--- config.mk ---
export PLATFORM = ihp-sg13g2
export DESIGN_NAME = reg_writeback
export DESIGN_NICKNAME = d
export VERILOG_FILES = /design/src/rtl/wb_pkg.sv /design/src/rtl/wb_fifo.sv /design/src/rtl/reg_writeback.sv
export SDC_FILE = /design/constraint.sdc
export NUM_CORES = 1
export LEC_CHECK = 0
export ABC_AREA = 1
export BUFFER_PORTS_ARGS = -buffer_cell sg13g2_buf_2
export CAP_MARGIN = 0
export CORE_UTILIZATION = 45
export CTS_CLUSTER_SIZE = 5
export DETAILED_ROUTE_END_ITERATION = 6
export PLACE_DENSITY = 0.7
export RECOVER_POWER = 100
export SLEW_MARGIN = 20
export SYNTH_ARGS = -nofsm -noshare
export SYNTH_HDL_FRONTEND = slang
export SYNTH_SLANG_ARGS = --single-unit
export TNS_END_PERCENT = 1
--- constraint.sdc ---
create_clock -name CLK -period 1.9 [get_ports CLK]
set_input_delay 0.38 -clock CLK [delete_from_list [all_inputs] [get_ports CLK]]
set_output_delay 0.38 -clock CLK [all_outputs]
set_load 0.05 [all_outputs]
--- src/rtl/wb_pkg.sv ---
// Shared definitions for the register writeback stage.
// Holds the default widths and depth, the function that sizes the
// buffered-load counter, and the arbitration selection encoding.
package wb_pkg;

  localparam int DEF_DATA_W     = 16;
  localparam int DEF_ADDR_W     = 3;
  localparam int DEF_FIFO_DEPTH = 4;

  // Counter must represent 0..depth inclusive, hence the extra bit.
  function automatic int count_w(input int depth);
    return $clog2(depth) + 1;
  endfunction

  typedef enum logic [1:0] {
    SEL_NONE,
    SEL_ALU,
    SEL_MEM
  } sel_e;

endpackage

--- src/rtl/wb_fifo.sv ---
// Load-result buffer for the writeback stage.
// Ports:
//   clk, rst_n       clock and asynchronous active-low reset
//   push, push_data  write an entry (ignored when full)
//   pop, pop_data    remove the head entry (ignored when empty); pop_data
//                    always shows the current head
//   full, empty      status derived from the registered count
//   count            number of stored entries
module wb_fifo
  import wb_pkg::*;
#(
  parameter int WIDTH = DEF_ADDR_W + DEF_DATA_W,
  parameter int DEPTH = DEF_FIFO_DEPTH
) (
  input  logic                        clk,
  input  logic                        rst_n,
  input  logic                        push,
  input  logic [WIDTH-1:0]            push_data,
  input  logic                        pop,
  output logic [WIDTH-1:0]            pop_data,
  output logic                        full,
  output logic                        empty,
  output logic [count_w(DEPTH)-1:0]   count
);

  localparam int CW = count_w(DEPTH);
  localparam int PW = (DEPTH > 1) ? $clog2(DEPTH) : 1;
  localparam logic [PW-1:0] LAST_PTR = PW'(DEPTH - 1);
  localparam logic [CW-1:0] DEPTH_C  = CW'(DEPTH);

  logic [WIDTH-1:0] storage [DEPTH];
  logic [PW-1:0]    wr_ptr;
  logic [PW-1:0]    rd_ptr;
  logic             do_push;
  logic             do_pop;

  assign full     = (count == DEPTH_C);
  assign empty    = (count == '0);
  assign do_push  = push && !full;
  assign do_pop   = pop && !empty;
  assign pop_data = storage[rd_ptr];

  // Pointers wrap explicitly so non-power-of-two depths stay correct.
  always_ff @(posedge clk or negedge rst_n) begin
    if (!rst_n) begin
      wr_ptr <= '0;
      rd_ptr <= '0;
      count  <= '0;
    end else begin
      if (do_push)
        wr_ptr <= (wr_ptr == LAST_PTR) ? '0 : wr_ptr + 1'b1;
      if (do_pop)
        rd_ptr <= (rd_ptr == LAST_PTR) ? '0 : rd_ptr + 1'b1;
      case ({do_push, do_pop})
        2'b10:   count <= count + 1'b1;
        2'b01:   count <= count - 1'b1;
        default: count <= count;
      endcase
    end
  end

  // Storage needs no reset: entries are only visible once counted.
  always_ff @(posedge clk) begin
    if (do_push)
      storage[wr_ptr] <= push_data;
  end

endmodule

--- src/rtl/reg_writeback.sv ---
// Register writeback stage: arbitrates ALU results against buffered load
// results into a single register-file write port and keeps a per-register
// pending scoreboard.
// Ports:
//   CLK, RST_N                         clock, asynchronous active-low reset
//   alu_valid/alu_dest/alu_result      ALU result, highest priority
//   mem_valid/mem_ready/mem_dest/mem_data  load result handshake
//   issue_valid/issue_dest             marks a destination pending
//   RegWrite/writeReg/writeValue       registered register-file write
//   busy                               pending bit per register
//   fifo_count                         buffered load entries
module reg_writeback
  import wb_pkg::*;
#(
  parameter int DATA_W     = DEF_DATA_W,
  parameter int ADDR_W     = DEF_ADDR_W,
  parameter int FIFO_DEPTH = DEF_FIFO_DEPTH
) (
  input  logic                             CLK,
  input  logic                             RST_N,
  input  logic                             alu_valid,
  input  logic [ADDR_W-1:0]                alu_dest,
  input  logic [DATA_W-1:0]                alu_result,
  input  logic                             mem_valid,
  output logic                             mem_ready,
  input  logic [ADDR_W-1:0]                mem_dest,
  input  logic [DATA_W-1:0]                mem_data,
  input  logic                             issue_valid,
  input  logic [ADDR_W-1:0]                issue_dest,
  output logic                             RegWrite,
  output logic [ADDR_W-1:0]                writeReg,
  output logic [DATA_W-1:0]                writeValue,
  output logic [(2**ADDR_W)-1:0]           busy,
  output logic [count_w(FIFO_DEPTH)-1:0]   fifo_count
);

  localparam int NREG = 2**ADDR_W;
  localparam int EW   = ADDR_W + DATA_W;

  sel_e              sel;
  logic [ADDR_W-1:0] sel_dest;
  logic [DATA_W-1:0] sel_data;
  logic [EW-1:0]     head;
  logic              fifo_full;
  logic              fifo_empty;
  logic [NREG-1:0]   busy_next;

  // Loads always go through the buffer, so a load is never written in the
  // cycle it is accepted.
  wb_fifo #(
    .WIDTH (EW),
    .DEPTH (FIFO_DEPTH)
  ) u_fifo (
    .clk       (CLK),
    .rst_n     (RST_N),
    .push      (mem_valid),
    .push_data ({mem_dest, mem_data}),
    .pop       (sel == SEL_MEM),
    .pop_data  (head),
    .full      (fifo_full),
    .empty     (fifo_empty),
    .count     (fifo_count)
  );

  assign mem_ready = !fifo_full;

  // Fixed priority: the ALU has no backpressure so it always wins.
  always_comb begin
    sel      = SEL_NONE;
    sel_dest = '0;
    sel_data = '0;
    if (alu_valid) begin
      sel      = SEL_ALU;
      sel_dest = alu_dest;
      sel_data = alu_result;
    end else if (!fifo_empty) begin
      sel      = SEL_MEM;
      sel_dest = head[EW-1:DATA_W];
      sel_data = head[DATA_W-1:0];
    end
  end

  // Register 0 is hardwired: results aimed at it are consumed without a
  // write enable, but the index/value registers still track them.
  always_ff @(posedge CLK or negedge RST_N) begin
    if (!RST_N) begin
      RegWrite   <= 1'b0;
      writeReg   <= '0;
      writeValue <= '0;
    end else if (sel != SEL_NONE) begin
      RegWrite   <= (sel_dest != '0);
      writeReg   <= sel_dest;
      writeValue <= sel_data;
    end else begin
      RegWrite   <= 1'b0;
    end
  end

  // Clear for the retiring destination first, then set for the new issue,
  // so a simultaneous set/clear of one bit leaves it pending.
  always_comb begin
    busy_next = busy;
    if (sel != SEL_NONE)
      busy_next[sel_dest] = 1'b0;
    if (issue_valid)
      busy_next[issue_dest] = 1'b1;
    busy_next[0] = 1'b0;
  end

  always_ff @(posedge CLK or negedge RST_N) begin
    if (!RST_N)
      busy <= '0;
    else
      busy <= busy_next;
  end

endmodule

## Word-level counts from Yosys, hierarchy flattened

Memories as Yosys holds them, arrays and structs flattened.
Index checks and enable logic that the tools add are counted.

- Memories kept: 1
- Memory bits (writable): 76
- Register bits: 34

Memories:

| memory | words | width | rd ports | clocked after Yosys merged registers in | write ports | line | source |
|---|---|---|---|---|---|---|---|
| u_fifo.storage | 4 | 19 | 1 | 0 | 1 | wb_fifo.sv:31 | `logic [WIDTH-1:0] storage [DEPTH];` |

- Eq/ne operators: 6
- $lt $le $gt $ge: 4
- Add/sub/neg operators: 4
- Reductions and logical operators: 10
- Bitwise operators: 3
- Muxes and demuxes: 18

Operator list:

| operator | number |
|---|---|
| 16-bit 2-to-1 mux | 2 |
| 8-bit 2-to-1 mux | 2 |
| 8-bit bitwise AND | 1 |
| 2-bit equality test, second input constant | 4 |
| 3-bit by 4-bit less-than comparator with 1-bit output, second input constant | 2 |
| 2-bit 2-to-1 mux | 4 |
| 8-bit inverter | 1 |
| 8-bit OR | 1 |
| 1-bit demux with 3-bit select | 2 |
| 3-bit by 1-bit >= comparator with 1-bit output, second input constant | 2 |
| 3-bit 2-to-1 mux | 2 |
| 3-bit one-hot mux with 2 select lines | 1 |
| 1-bit 2-to-1 mux | 5 |
| 2-bit by 1-bit adder with 2-bit output, second input constant | 2 |
| 1-bit logical AND | 4 |
| 2-bit nonzero test | 2 |
| 3-bit by 1-bit adder with 3-bit output, second input constant | 1 |
| 3-bit equality test, second input constant | 1 |
| 3-bit logical NOT | 1 |
| 3-bit nonzero test | 1 |
| 3-bit by 1-bit subtractor with 3-bit output, second input constant | 1 |
| 2-bit by 1-bit equality test with 1-bit output, second input constant | 1 |
| 1-bit logical NOT | 2 |

## Logic depth before layout (Yosys ltp)

Gate-level depths: netlist of run 1.

- Depth in word-level cells: 12
- Mapped depth: 10
- Mapped depth without buffers: 9

## By module

From an unflattened synthesis of run 1, not the netlist that was laid out.

- Cells, all modules: 574
- Area, all modules: 9410.6 um2

Modules (own cells, without submodules):

| module | instances | sequential area each (um2) | cells each | area each (um2) |
|---|---|---|---|---|
| wb_fifo | 1 | 4066.1 | 422 | 6982.9 |
| reg_writeback | 1 | 1322.7 | 152 | 2427.7 |

## Worst setup path before layout of run 1

Ideal clock, no wire load.

- Path kind: register to register
- From: register u_fifo.count[0]
- To: memory u_fifo.storage[1][10] (netlist name)
- Slack: 0.612 ns
- Arrival: 1.161 ns
- Cell stages (with the launch flop): 10
- Clock period less this slack: 1.288 ns
- Setup time: 0.126 ns
- Cell sequence: dfrbpq_1 > nor2_2 > nand2_2 > nand2_2 > inv_4 > nand3_1 > buf_2 > buf_8 > buf_8 > o21ai_1

- Longest elaborated chain between the ends: 5

Ends and longest elaborated chain:

| item | line | source |
|---|---|---|
| start, declared | wb_fifo.sv:23 | `output logic [count_w(DEPTH)-1:0] count` |
| start signal, assigned | wb_fifo.sv:55 | `2'b10: count <= count + 1'b1;` |
| start signal, assigned | wb_fifo.sv:56 | `2'b01: count <= count - 1'b1;` |
| start signal, assigned | wb_fifo.sv:57 | `default: count <= count;` |
| 3-bit equality test | wb_fifo.sv:37 | `assign full = (count == DEPTH_C);` |
| 1-bit logical NOT | - |  |
| named net mem_ready | reg_writeback.sv:25 | `output logic mem_ready,` |
| 1-bit logical AND | wb_fifo.sv:39 | `assign do_push = push && !full;` |
| 1-bit 2-to-1 mux | wb_fifo.sv:64 | `if (do_push)` |
| 1-bit 2-to-1 mux (implied by the code) | wb_fifo.sv:65 | `storage[wr_ptr] <= push_data;` |
| end, declared | wb_fifo.sv:31 |  |

The timed path passes the listed nets, and every way through them passes these cells.

## Worst setup path in the final report of run 1

- From: register u_fifo.count[0]
- To: memory u_fifo.storage[3][7] (netlist name)

- Longest elaborated chain between the ends: 5

Ends and longest elaborated chain:

| item | line |
|---|---|
| 3-bit equality test | wb_fifo.sv:37 |
| 1-bit logical NOT | wb_fifo.sv:39 |
| 1-bit logical AND | wb_fifo.sv:39 |
| 1-bit 2-to-1 mux | wb_fifo.sv:64 |
| 1-bit 2-to-1 mux (implied by the code) | wb_fifo.sv:65 |

Every way passes these cells.

==> results.md, run 1 <==
* Outcome: finished with violations
* Failing checks: fanout limit
* Metal4 usage at 0%
* Clock skew after layout at 0.005621 ns
* Placeable Area at 20750 µm²
* Most common cell after layout, fill and taps aside: nand2_1
* Peak ir drop on the vdd network at 0.007280 V
* Final cell area excluding filler cells at 11270 µm²
* Cell Chain, Critical Path: nor2_1 -> nand2_2 -> nand2_1 -> inv_1 -> nand3_1 -> buf_1 -> buf_1 -> o21ai_1
* Final instance count without filler cells at 773
* Effective utilization at floorplan at 45.67%
* Worst Hold Depth at 3
* TritonCTS clock tree: built
* Data required time at the worst endpoint at 2.06 ns
* Crit path time final at 1.483 ns
* Final Setup Violations at 0
* Placed cell areas at 10590 µm²
* Pwr/cell area at 834.1 nW/µm²
* Remaining antenna violation count after routing at 0
* Register-to-register setup slack at 0.42 ns
* Final-layout setup total negative slack at 0 ns
* Worst slew margin at 87.30%
* Number of synthesis warnings at 1
* Maximum buffer depth of the clock tree at 2
* Die area at 32450 µm²
* Fraction of power consumed by sequential logic at 52.9%
* Clock latency on the worst-skew pair at 0.30 ns
* Number of inserted diodes at 0
* Area occupied by multi-input gates at 3206 µm²
* Detailed-placement wirelength estimate at 13930 µm
* Final net count at 819
* Final estimated routing congestion in global placement at 0.5242
* Standard-cell row count at 38
* Routed wire length on Metal3 at 8334 µm
* Global-route wire length before repair at 28190 µm
* Number of vias in the routed layout at 4292
* Pre-CTS setup slack at 0.4900 ns
* Combinational group share of total power at 26.8%
* Total area of sequential cells at 5389 µm²
* Share of the yosys chip area belonging to registers at 56.85%
* Number of placed instances, taps included at 754
* P&R area growth vs syn at 18.89%
* Internal cell power at 6.629 mW
* Clock Power Share at 20.3%
* Hold path startpoint: alu_result[15]
* Count of state elements after synthesis at 110
* Total of cells resized after clock tree synthesis at 0
* Pin count of the biggest net entering global routing at 17
* Net load switching power at 2.770 mW
* Gate count of the mapped netlist at 588
* Stage delay of the slowest cell on the critical path at 0.24 ns
* Element type at the critical path end: flop
* # Max-Cap Violations at 0
* Final routed DRC violation total at 0
* Kind of critical path: flop to flop
* Grt Metal3 use at 12.66%
* Reg2reg end: u_fifo.storage[3][7]
* Metal2 Routed Length at 9157 µm
* Startpoint of the lowest-slack register-to-register path: u_fifo.count[0]
* Average size of a mapped cell at 16.12 µm²
* Number of buffers inserted to repair setup after CTS at 0
* Arrival @ worst endpoint at 1.64 ns
* Most frequent cells in the layout: nand2_1 (149), dfrbpq_1 (110), o21ai_1 (110)
* Clock edge transition at the registers on the reported setup and hold paths at 0.03 ns
* Hold buffer count at CTS at 0
* Initial antenna violation count at 0
* Global route hottest layer: Metal2
* Kind of launch point of the worst setup path: flop
* Leakage Power at 648.1 nW
* Num tapcells at 0
* Number of levels in the clock H-tree at 4
* Pins over their fanout limit at 1
* Die outline height at 180.1 µm
* RSZ-0062 raised after global routing: no
* Drt initial violations at 197
* Fraction of the cycle the final worst path needs at 78.06%
* Library cell appearing most often on the critical path: buf_1
* Via count of the first global-routing pass at 4426
* GRT Residual Overflow at 0
* Cell family with the largest share of critical-path delay: simple AND/OR/NAND/NOR gates
* Routed wire length at 17700 µm
* Fraction of layout instances using a drive strength above 1 at 8.668%
* WP buf/inv at 3
* Total track usage at 7.509%
* Endpoints failing hold at 0
* Total of buffers placed on input and output ports at 76
* Netlist area before placement at 9478 µm²
* Number of buffers created by CTS at 17
* Via-per-instance ratio at 5.552
* DR WL/cell at 22.90 µm
* Library cell contributing the largest single delay on the critical path: dfrbpq_1
* Sw Share at 29.46%
* Achievable Freq at 674.3 MHz
* Router iterations before antenna repair at 4
* Fill cell total of the finished layout at 1196
* Slew Viols, Final at 0
* Worst hold-check path type: primary input to flop
* Metal2 track demand over resource in global routing at 17.92%
* Least setup slack across all paths after layout at 0.4169 ns
* Number of clock sinks seen by CTS at 110
* Number of cells on the worst reg-to-reg path at 8
* Metal4 routed wirelength at 203 µm
* Terminating pin of the worst hold path: writeValue[15]
* Post-synth cell types at 28
* I/O pins at 78
* Clock root buffer master: buf_8
* Horiz. Die Dim at 180.1 µm
* Max Fanout on Critical Path at 8
* Worst-margin pin slew at 0.3184 ns
-- how the worst max path moves through the flow --
stage,slack (ns),start,endpoint,depth (start not counted)
after global routing,0.22,u_fifo.count[0],u_fifo.storage[0][10],8
after CTS,0.54,u_fifo.count[0],u_fifo.storage[3][7],8
after detailed placement,0.49,alu_valid,writeValue[0],6
after floorplan,0.61,u_fifo.count[0],u_fifo.storage[1][10],9
final,0.42,u_fifo.count[0],u_fifo.storage[3][7],8
after global placement,0.48,alu_valid,writeValue[6],6
-- registers in the layout, summed over array words and instances (netlist names) --
name,count
u_fifo.storage,76
busy,7
u_fifo.wr_ptr,2
u_fifo.count,3
RegWrite,1
writeValue,16
writeReg,3
u_fifo.rd_ptr,2
-- power groups by stage --
| stage | clock network, mW | logic [mW] | registers (mW) |
|---|---|---|---|
| final | 1.91 | 2.52 | 4.97 |
| after global routing | 2.02 | 2.82 | 5.06 |
| after CTS | 1.94 | 2.61 | 4.99 |
| after detailed placement | 0 | 2.59 | 5.01 |
| after global placement | 0 | 2.53 | 4.98 |
| after floorplan | 0 | 1.54 | 5.37 |
-- through the flow --
stage	utilization [%]	hold slack, ns	power, mW
after floorplan	-	0.2666	6.912
after global placement	51.04	0.2764	7.508
after detailed placement	51.04	0.2780	7.598
after CTS	54.70	0.2602	9.532
after global routing	54.30	0.2558	9.889
final	54.30	0.2786	9.399
-- layer usage --
layer / part of all wire [%] / vias to the layer above
Metal1: - / 2293
Metal2: 52 / 1935
Metal3: 47 / 62
Metal4: 1.1 / 2
Metal5: 0.011 / -
-- cell type report --
type / count / area share, %
sequential: 110 / 47.82
multi-input combinational: 376 / 28.45
timing repair buffer: 128 / 8.952
clock buffer: 17 / 6.650
tie: 77 / 4.959
inverter: 63 / 3.075
clock inverter: 2 / 0.09660
-- synthesized netlist by cell type --
library cell | count | area, µm²
a21o_1 | 3 | 38.10
a21oi_1 | 32 | 290.3
a21oi_2 | 1 | 14.52
a22oi_1 | 1 | 10.85
buf_1 | 12 | 87.09
buf_2 | 9 | 81.65
buf_4 | 5 | 72.58
buf_8 | 11 | 259.5
dfrbpq_1 | 110 | 5389
inv_1 | 60 | 326.6
inv_2 | 2 | 14.52
inv_4 | 1 | 10.89
mux2_1 | 1 | 18.14
nand2_1 | 148 | 1074
nand2_2 | 3 | 32.66
nand2b_1 | 1 | 9.072
nand3_1 | 59 | 535.2
nand3b_1 | 1 | 12.70
nand4_1 | 3 | 32.66
nor2_1 | 1 | 7.258
nor2_2 | 1 | 10.89
nor2b_1 | 3 | 27.22
nor2b_2 | 3 | 38.10
o21ai_1 | 110 | 997.9
tiehi | 1 | 7.258
tielo | 1 | 7.258
xnor2_1 | 3 | 43.55
xor2_1 | 2 | 29.03
-- tightest hold or removal path, cell delays in order --
cell and delay (ns):
buf_2 0.06, nand2_1 0.03, nand3_1 0.07
-- cells by family (layout without fill, tap and decap cells) --
family                    after synthesis  count (layout)  synth area share, %
and+or+nand+nor                       223             223                18.78
xor gates and xnor gates                5               5               0.7657
muxes                                   1               1               0.1914
AOI/OAI and AO/OA                     147             147                14.26
buffers and inverters                 100             210                8.997
other                                   2              77               0.1531
DFF                                   110             110                56.85
No activity file was read; power rests on OpenSTA's default activity.
==> run 2, diff against run 1 <==
--- a/config.mk
+++ b/config.mk
@@ -5,7 +5,7 @@
 export SDC_FILE = /design/constraint.sdc
 export NUM_CORES = 1
 export LEC_CHECK = 0
-export ABC_AREA = 1
+export ABC_AREA = 0
 export BUFFER_PORTS_ARGS = -buffer_cell sg13g2_buf_2
 export CAP_MARGIN = 0
 export CORE_UTILIZATION = 45
==> constraint.sdc (replaced) <==
create_clock -name CLK -period 1.46 [get_ports CLK]
set_input_delay 0.292 -clock CLK [delete_from_list [all_inputs] [get_ports CLK]]
set_output_delay 0.292 -clock CLK [all_outputs]
set_load 0.05 [all_outputs]
==> run 2 against run 1 <==
The flow still finishes with violations (fanout limit); global-route usage decreased by 0.87 points; die area decreased by 3.3%; register-to-register slack got worse by 0.29 ns; critical endpoint is now u_fifo.storage[2][3]; largest cell class unchanged.
==> results.md, run 2 <==
* Via count of the first global-routing pass at 3483
* Post-synth cell types at 33
* Gate count of the mapped netlist at 354
* Least setup slack across all paths after layout at 0.1314 ns
* Number of buffers created by CTS at 17
* Hold buffer count at CTS at 0
* Top Registers: u_fifo.storage (76), writeValue (16), busy (7)
* Final cell area excluding filler cells at 10820 µm²
* Total track usage at 6.642%
* Slew Viols, Final at 0
* Number of buffers inserted to repair setup after CTS at 0
* Xor and xnor fraction of the mapped netlist area at 1.118%
* # Max-Cap Violations at 0
* Peak ir drop on the vdd network at 0.008197 V
* Average size of a mapped cell at 25.67 µm²
* Max Fanout on Critical Path at 8
* Count of state elements after synthesis at 110
* Fraction of the cycle the final worst path needs at 91.00%
* Remaining antenna violation count after routing at 0
* Biggest area contributors in the synthesized netlist: dfrbpq_1 (59%), mux2_1 (15%), mux4_1 (8.0%)
* Area share of and/or/nand/nor cells after synthesis at 6.610%
* P&R area growth vs syn at 19.09%
* Critical path endpoint: u_fifo.storage[2][3]
* Router iterations before antenna repair at 4
* Reg2reg end: u_fifo.storage[2][3]
* Arrival @ worst endpoint at 1.50 ns
* Outcome: finished with violations
* GRT Residual Overflow at 0
* Cell with the most instances after synthesis: dfrbpq_1
* Horiz. Die Dim at 177.1 µm
* Clock skew after layout at 0.004975 ns
* Final-layout setup total negative slack at 0 ns
* Number of levels in the clock H-tree at 4
* Final estimated routing congestion in global placement at 0.4807
* Crit path time final at 1.329 ns
* Most common cell after layout, fill and taps aside: dfrbpq_1
* Data required time at the worst endpoint at 1.63 ns
* Number of synthesis warnings at 1
* Total Power at 12.68 mW
* Die area at 31360 µm²
* Die outline height at 177.1 µm
* Startpoint of the lowest-slack register-to-register path: u_fifo.count[0]
* Leakage Power at 635.3 nW
* Final instance count without filler cells at 532
* Standard-cell row count at 37
* Number of cells on the worst reg-to-reg path at 6
* Pre-CTS setup slack at 0.1261 ns
* Effective utilization at floorplan at 45.88%
* Endpoints failing hold at 0
* Failing checks: fanout limit
* Max FFs per register at 76
* Number of clock sinks seen by CTS at 110
* TritonCTS clock tree: built
* Total of buffers placed on input and output ports at 76
* Final routed DRC violation total at 0
* Clock root buffer master: buf_8
* Routed wire length at 15000 µm
* Portion of synthesized cell area occupied by the leading cell type at 59.31%
* Kind of launch point of the worst setup path: flop
* Detailed-placement wirelength estimate at 11750 µm
* Element type at the critical path end: flop
* Total of cells resized after clock tree synthesis at 0
* Num tapcells at 0
* Final Hold Slack at 0.2076 ns
* Register-to-register setup slack at 0.13 ns
* Pins over their fanout limit at 1
* Pin count of the biggest net entering global routing at 17
* Placeable Area at 19800 µm²
* Ys flop type: dfrbpq_1
* Number of placed instances, taps included at 513
* Pwr/cell area at 1172 nW/µm²
* Worst slew margin at 84.97%
* Dominant combinational cell family by area after synthesis: multiplexers
* Initial antenna violation count at 0
* Final net count at 578
* RSZ-0062 raised after global routing: no
* Final cell utilization of the core at 54.64%
* Clock edge transition at the registers on the reported setup and hold paths at 0.03 ns
* Post-synthesis compound-gate area fraction at 4.226%
* Clock latency on the worst-skew pair at 0.30 ns
* Fraction of layout instances using a drive strength above 1 at 13.53%
* Number of inserted diodes at 0
* Achievable Freq at 752.7 MHz
* Most frequent cells in the layout: dfrbpq_1 (110), mux2_1 (76), tiehi (76)
* Worst-margin pin slew at 0.3769 ns
* Final Setup Violations at 0
* Cell taking the most area after synthesis: dfrbpq_1
* Via-per-instance ratio at 5.887
* Worst setup path startpoint: u_fifo.count[0]
* Maximum buffer depth of the clock tree at 2
* Number of vias in the routed layout at 3132
* Netlist area before placement at 9087 µm²
* Drt initial violations at 112
* I/O pins at 78
* DR WL/cell at 28.19 µm
* Multiplexer area fraction after synthesis at 23.14%
* Global-route wire length before repair at 23410 µm
* Cell types with the highest counts after synthesis: dfrbpq_1 (110), mux2_1 (76), nand2_1 (40)
* Worst hold-check path type: primary input to flop
* Kind of critical path: flop to flop
* Top register by number of flip-flops: u_fifo.storage
* Share of the yosys chip area belonging to registers at 59.31%
* Placed cell areas at 10140 µm²
-- run 2: cell types whose count changed in the layout (fill, tap and decap cells not counted), sizes merged, moves of 5 or more --
cell and change:
nand2 -110, mux4 +19, a21oi -27, o21ai -105, a22oi +17, nor2b -5
mux2 +75, inv -56, nand3 -55, nor2 +6, buf -18
-- run 2: cell type report --
class                           count  area (µm²)
Tie cell                           77       558.8
Fill cell                        1039        8983
Timing Repair Buffer              110       889.1
Clock buffer                       17       749.3
Sequential cell                   110        5389
Multi-Input combinational cell    209        3186
Inverter                            7       38.10
Clock inverter                      2       10.89
-- run 2: power breakdown --
group,total (mW),switching (mW),internal (mW)
combinational,3.48,1.71,1.76
sequential,6.75,0.593,6.15
clock,2.46,0.815,1.64
-- run 2: metal layers --
layer / GRT usage [%] / vias up / wire (µm)
Metal5: 0 / - / 20
Metal4: 0 / 2 / 173
Metal3: 10.81 / 38 / 6840
Metal2: 16.32 / 1439 / 7965
Metal1: - / 1653 / -
-- run 2: cell families (layout without fill, tap and decap cells) --
logic type / count (synthesis) / after routing
other: 2 / 77
flip-flops: 110 / 110
AND/OR/NAND/NOR: 72 / 72
XOR/XNOR: 7 / 7
multiplexers: 95 / 95
buffers and inverters: 33 / 136
AO/OA/AOI/OAI: 35 / 35
-- run 2: critical path, cell delays in order, from the launching register on --
cell      delay, ns
dfrbpq_1       0.24
nor2_2         0.11
a21oi_2        0.15
nand3b_1       0.09
buf_2          0.15
buf_1          0.25
mux2_1         0.21
-- run 2: how the worst min path moves through the flow --
stage | start | to | slack [ns] | cells after the start
after global routing | alu_result[1] | writeValue[1] | 0.19 | 3
after global placement | writeReg[0] | writeReg[0] | 0.28 | 2
after CTS | alu_result[1] | writeValue[1] | 0.19 | 3
after floorplan | u_fifo.storage[0][10] | u_fifo.storage[0][10] | 0.30 | 1
after detailed placement | writeReg[0] | writeReg[0] | 0.29 | 2
final | alu_result[2] | writeValue[2] | 0.21 | 3
